===== src/rtl/fma_read_buffer.sv =====
// Two-entry line FIFO that unpacks each memory line into a/b/c operands for
// FMA_COUNT FMAs and strobes compute_out once per issued line.
module fma_read_buffer #(
    parameter int FMA_COUNT  = 2,
    parameter int WORD_WIDTH = 16,
    parameter int LINE_WIDTH = 3 * WORD_WIDTH * FMA_COUNT
) (
    input  logic                            clk_in,
    input  logic                            rst_in,
    input  logic [LINE_WIDTH-1:0]           line_in,
    input  logic                            line_valid_in,
    output logic                            line_ready_out,
    input  logic                            fma_ready_in,
    output logic [WORD_WIDTH*FMA_COUNT-1:0] a_out,
    output logic [WORD_WIDTH*FMA_COUNT-1:0] b_out,
    output logic [WORD_WIDTH*FMA_COUNT-1:0] c_out,
    output logic                            compute_out,
    output logic [1:0]                      occupancy_out
);
    localparam int OPW = WORD_WIDTH * FMA_COUNT;

    logic [1:0][LINE_WIDTH-1:0] mem;
    logic [LINE_WIDTH-1:0]      head;
    logic                       wr_ptr, rd_ptr;
    logic [1:0]                 count;
    logic                       push, pop;

    assign line_ready_out = (count != 2'd2) && !rst_in;
    assign push           = line_valid_in && line_ready_out;
    // Pop only looks at registered count, so a line never bypasses an empty FIFO
    assign pop            = (count != 2'd0) && fma_ready_in;
    assign head           = mem[rd_ptr];
    assign occupancy_out  = count;

    always_ff @(posedge clk_in) begin
        if (push)
            mem[wr_ptr] <= line_in;
    end

    always_ff @(posedge clk_in) begin
        if (rst_in) begin
            wr_ptr      <= 1'b0;
            rd_ptr      <= 1'b0;
            count       <= 2'd0;
            compute_out <= 1'b0;
        end else begin
            if (push) wr_ptr <= ~wr_ptr;
            if (pop)  rd_ptr <= ~rd_ptr;
            case ({push, pop})
                2'b10:   count <= count + 2'd1;
                2'b01:   count <= count - 2'd1;
                default: count <= count;
            endcase
            compute_out <= pop;
        end
    end

    for (genvar i = 0; i < FMA_COUNT; i++) begin : g_lane
        fma_read_buffer_lane #(.WORD_WIDTH(WORD_WIDTH)) u_lane (
            .clk_in (clk_in),
            .rst_in (rst_in),
            .load   (pop),
            .a_word (head[0*OPW + i*WORD_WIDTH +: WORD_WIDTH]),
            .b_word (head[1*OPW + i*WORD_WIDTH +: WORD_WIDTH]),
            .c_word (head[2*OPW + i*WORD_WIDTH +: WORD_WIDTH]),
            .a_reg  (a_out[i*WORD_WIDTH +: WORD_WIDTH]),
            .b_reg  (b_out[i*WORD_WIDTH +: WORD_WIDTH]),
            .c_reg  (c_out[i*WORD_WIDTH +: WORD_WIDTH])
        );
    end
endmodule

// Per-FMA operand registers: capture on issue, hold otherwise.
module fma_read_buffer_lane #(
    parameter int WORD_WIDTH = 16
) (
    input  logic                  clk_in,
    input  logic                  rst_in,
    input  logic                  load,
    input  logic [WORD_WIDTH-1:0] a_word,
    input  logic [WORD_WIDTH-1:0] b_word,
    input  logic [WORD_WIDTH-1:0] c_word,
    output logic [WORD_WIDTH-1:0] a_reg,
    output logic [WORD_WIDTH-1:0] b_reg,
    output logic [WORD_WIDTH-1:0] c_reg
);
    always_ff @(posedge clk_in) begin
        if (rst_in) begin
            a_reg <= '0;
            b_reg <= '0;
            c_reg <= '0;
        end else if (load) begin
            a_reg <= a_word;
            b_reg <= b_word;
            c_reg <= c_word;
        end
    end
endmodule


===== config.mk =====
export PLATFORM = ihp-sg13g2
export DESIGN_NAME = fma_read_buffer
export DESIGN_NICKNAME = d
export VERILOG_FILES = /design/src/rtl/fma_read_buffer.sv
export SDC_FILE = /design/constraint.sdc
export NUM_CORES = 1
export LEC_CHECK = 0
export ABC_AREA = 1
export BUFFER_PORTS_ARGS = -buffer_cell sg13g2_buf_2
export CAP_MARGIN = 0
export CORE_ASPECT_RATIO = 1.2
export CORE_MARGIN = 22
export CORE_UTILIZATION = 62
export CTS_BUF_LIST = sg13g2_buf_4 sg13g2_buf_8
export DETAILED_ROUTE_END_ITERATION = 12
export PLACE_DENSITY_LB_ADDON = 0.15
export SETUP_SLACK_MARGIN = 0.05
export SYNTH_ARGS = -nofsm -noshare
export SYNTH_HDL_FRONTEND = slang
export SYNTH_SLANG_ARGS = --single-unit

===== constraint.sdc =====
create_clock -name clk_in -period 1.4 [get_ports clk_in]
set_input_delay 0.07 -clock clk_in [delete_from_list [all_inputs] [get_ports clk_in]]
set_output_delay 0.07 -clock clk_in [all_outputs]
set_load 0.02 [all_outputs]

==> out/metrics.cfg <==
[power]
sw_frac_of_total_pct=23.0
p_per_area_nw_per_um2=895
p_sw_mw=6.16
peakVddDrop_mv=15.3
p_clk_share_pct=17.4
leakage_nw=637
p_seq_share_pct=62.5
p_int_mw=20.6
combPwrFrac_pct=20.1
total_power_mw=26.8

[routing]
first_iter_violations=534
via_count=10600
drc=0
dr.pass1.iters=5
drt-total-wl_mm=45.7
vias_per_cell=5.28
ant_nets=0
routedWlPerCell_um=22.9

[placed_design]
hpwl_mm=32.6
gp_congestion=0.538
io_buffer_count=199

[timing]
slew_headroom_pct=92.6
hold_violations=0
finalCriticalPeriod_ns=1.30
hold-worst-slack_ns=0.0227
slew_violations=0
setup_viol=0
worst_slew_pin_slew_ns=0.185
fmax_ghz=0.767
clock_skew_ns=0.00853
period_share_pct=93.1
drv_fanout=0
rsz0062_at_grt=yes

[grt]
grt_pass1_wl_mm=71.1
grt_start_max_net_pins=9
antenna_found_initial=0
grt_usage_pct=10.7
grt_overflow_total=0
first_global_vias=10700

[worst_setup_path]
slowest_stage=dfrbpq_1
required_ns=1.55
cpPeakStageDelay_ns=0.23
crit_arrival_ns=1.46
start_kind=register
path_class=reg2reg
cp-end-kind=register
r2r_end=mem[178]$_DFFE_PP_
crit_path_max_fanout=8
rr_worst_depth=9
r2r_start=occupancy_out[0]$_SDFFE_PP0P_
r2r_slack_ns=0.1
cp_cell_sequence=inv_1 -> nand2_1 -> nand3_1 -> nor2_2 -> buf_8 -> buf_2 -> buf_1 -> nor2_1 -> a21oi_1

[cells_and_area]
drive_gt1_share_pct=14.9
regMostFlops=mem
area_growth_pct=30.8
num_antenna_cells=0
fin_nets=2095
post-route-util_pct=82.1
n_fill_cell=1330
largest_reg_flops=192

[logic_synthesis]
ys_ff_latch=293
synthTopCellsByArea=dfrbpq_1 63%, a21oi_1 12%, o21ai_1 7.7%
synth.most_common_cell=dfrbpq_1
ys_warn_count=1
synth_area_leader_cell=dfrbpq_1
synthCells=1286
synth_cell_type_count=19
synth_area_um2=22900
ys_seq_area_share_pct=62.8
synth_commonest_cells=293 x dfrbpq_1, 292 x a21oi_1, 194 x o21ai_1
ys.flop_type=dfrbpq_1
syn_avg_cell_area_um2=17.8
netlist.area_leader.share_pct=62.8

[min_path]
min_to=mem[41]$_DFFE_PP_
hold_class=in2reg
min_path_cells=3
min_from=line_in[41]

[clock_tree]
root_buffer=buf_8
clk_pin_slew_worst_paths_ns=0.03
insertion_delay_ns=0.28
clk_path_buf_depth=3
clock-sinks=293
cts_made_buffers=46
cts_tree=done
h-tree-depth=3

[floorplanning]
start_util_pct=62.8
num_io_pins=200
core_area_um2=36400
die_y_um=254
die_area_um2=55800
tap_cells=0
die_w_um=219
row_count=55

[job]
maxCapViolCount=0

[outcome]
status=completed

-- power by group through the flow --
stage	logic (mW)	clock network (mW)	registers, mW
4_1_cts	5.30	4.68	16.7
6_report	5.38	4.66	16.7
2_1_floorplan	3.07	0	16.9
3_3_place_gp	4.90	0	16.7
5_1_grt	6.02	4.98	16.9
3_5_place_dp	5.08	0	16.8
-- placed cells by master (no fill, tap or decap) --
cell type and n:
dlygate4sd3_1 96, inv_1 100, inv_4 1, buf_8 57, inv_2 1, nand3_1 3, tiehi 293, nor3_1 1
nor2_1 100, buf_1 126, a21oi_2 1, buf_4 11, a21oi_1 291, buf_2 226, nand2b_1 1, dfrbpq_1 293
xor2_1 1, nor2_2 1, o21ai_1 194, nand2_1 104, nor2b_1 96
-- logic make-up after synthesis --
group	count (synthesis)	synth area share [%]
xor+xnor	1	0.0635
other cells	1	0.0317
simple gates	306	10.5
compound gates	486	19.3
buf+inv	199	7.34
flops	293	62.8
-- how the worst max path moves through the flow --
stage	end	start	depth (start not counted)	slack, ns
floorplan	mem[100]$_DFFE_PP_	occupancy_out[0]$_SDFFE_PP0P_	8	0.37
global placement	mem[153]$_DFFE_PP_	occupancy_out[0]$_SDFFE_PP0P_	9	0.22
detailed placement	mem[179]$_DFFE_PP_	occupancy_out[0]$_SDFFE_PP0P_	9	0.14
CTS	mem[179]$_DFFE_PP_	occupancy_out[0]$_SDFFE_PP0P_	9	0.12
global route	mem[152]$_DFFE_PP_	occupancy_out[0]$_SDFFE_PP0P_	9	-0.006
finish	mem[178]$_DFFE_PP_	occupancy_out[0]$_SDFFE_PP0P_	9	0.1
-- through the flow --
| stage | setup TNS (ns) | instance area, um^2 | instances | setup slack, ns |
|---|---|---|---|---|
| 3_3_place_gp | 0 | 27100 | 1850 | 0.223 |
| 6_report | 0 | 29900 | 1997 | 0.0969 |
| 2_1_floorplan | 0 | 25000 | 1578 | 0.374 |
| 4_1_cts | 0 | 29900 | 1994 | 0.124 |
| 5_1_grt | -0.0192 | 29900 | 1997 | -0.00609 |
| 3_5_place_dp | 0 | 27100 | 1850 | 0.142 |
-- layout make-up --
| type | instances | area [um^2] | area share (%) |
|---|---|---|---|
| sequential | 293 | 14400 | 48.0 |
| multi-input combinational | 793 | 6840 | 22.9 |
| timing repair buffer | 466 | 4860 | 16.2 |
| tie | 293 | 2130 | 7.11 |
| clock buffer | 50 | 1180 | 3.94 |
| inverter | 102 | 562 | 1.88 |
-- worst max-delay path, delay by kind of cell, from the launching register on --
kind | cells | cell delay, ns
AO/OA/AOI/OAI | 1 | 0.07
buffers and inverters | 4 | 0.49
flip-flops | 1 | 0.23
AND/OR/NAND/NOR | 4 | 0.37
-- routing by layer --
metal / global-route usage [%] / wire (um) / part of all wire, %
Metal5: 0 / 46 / 0.10
Metal2: 28.5 / 25500 / 56
Metal4: 0.339 / 1790 / 3.9
Metal3: 15.5 / 18400 / 40
-- repair_timing --
item                       CTS  global route
hold endpoints to repair   184             2
hold buffers                94             2
setup endpoints to repair    0            28
setup buffers                0             1
resized for setup            0             8
(Power assumes the default switching activity.)
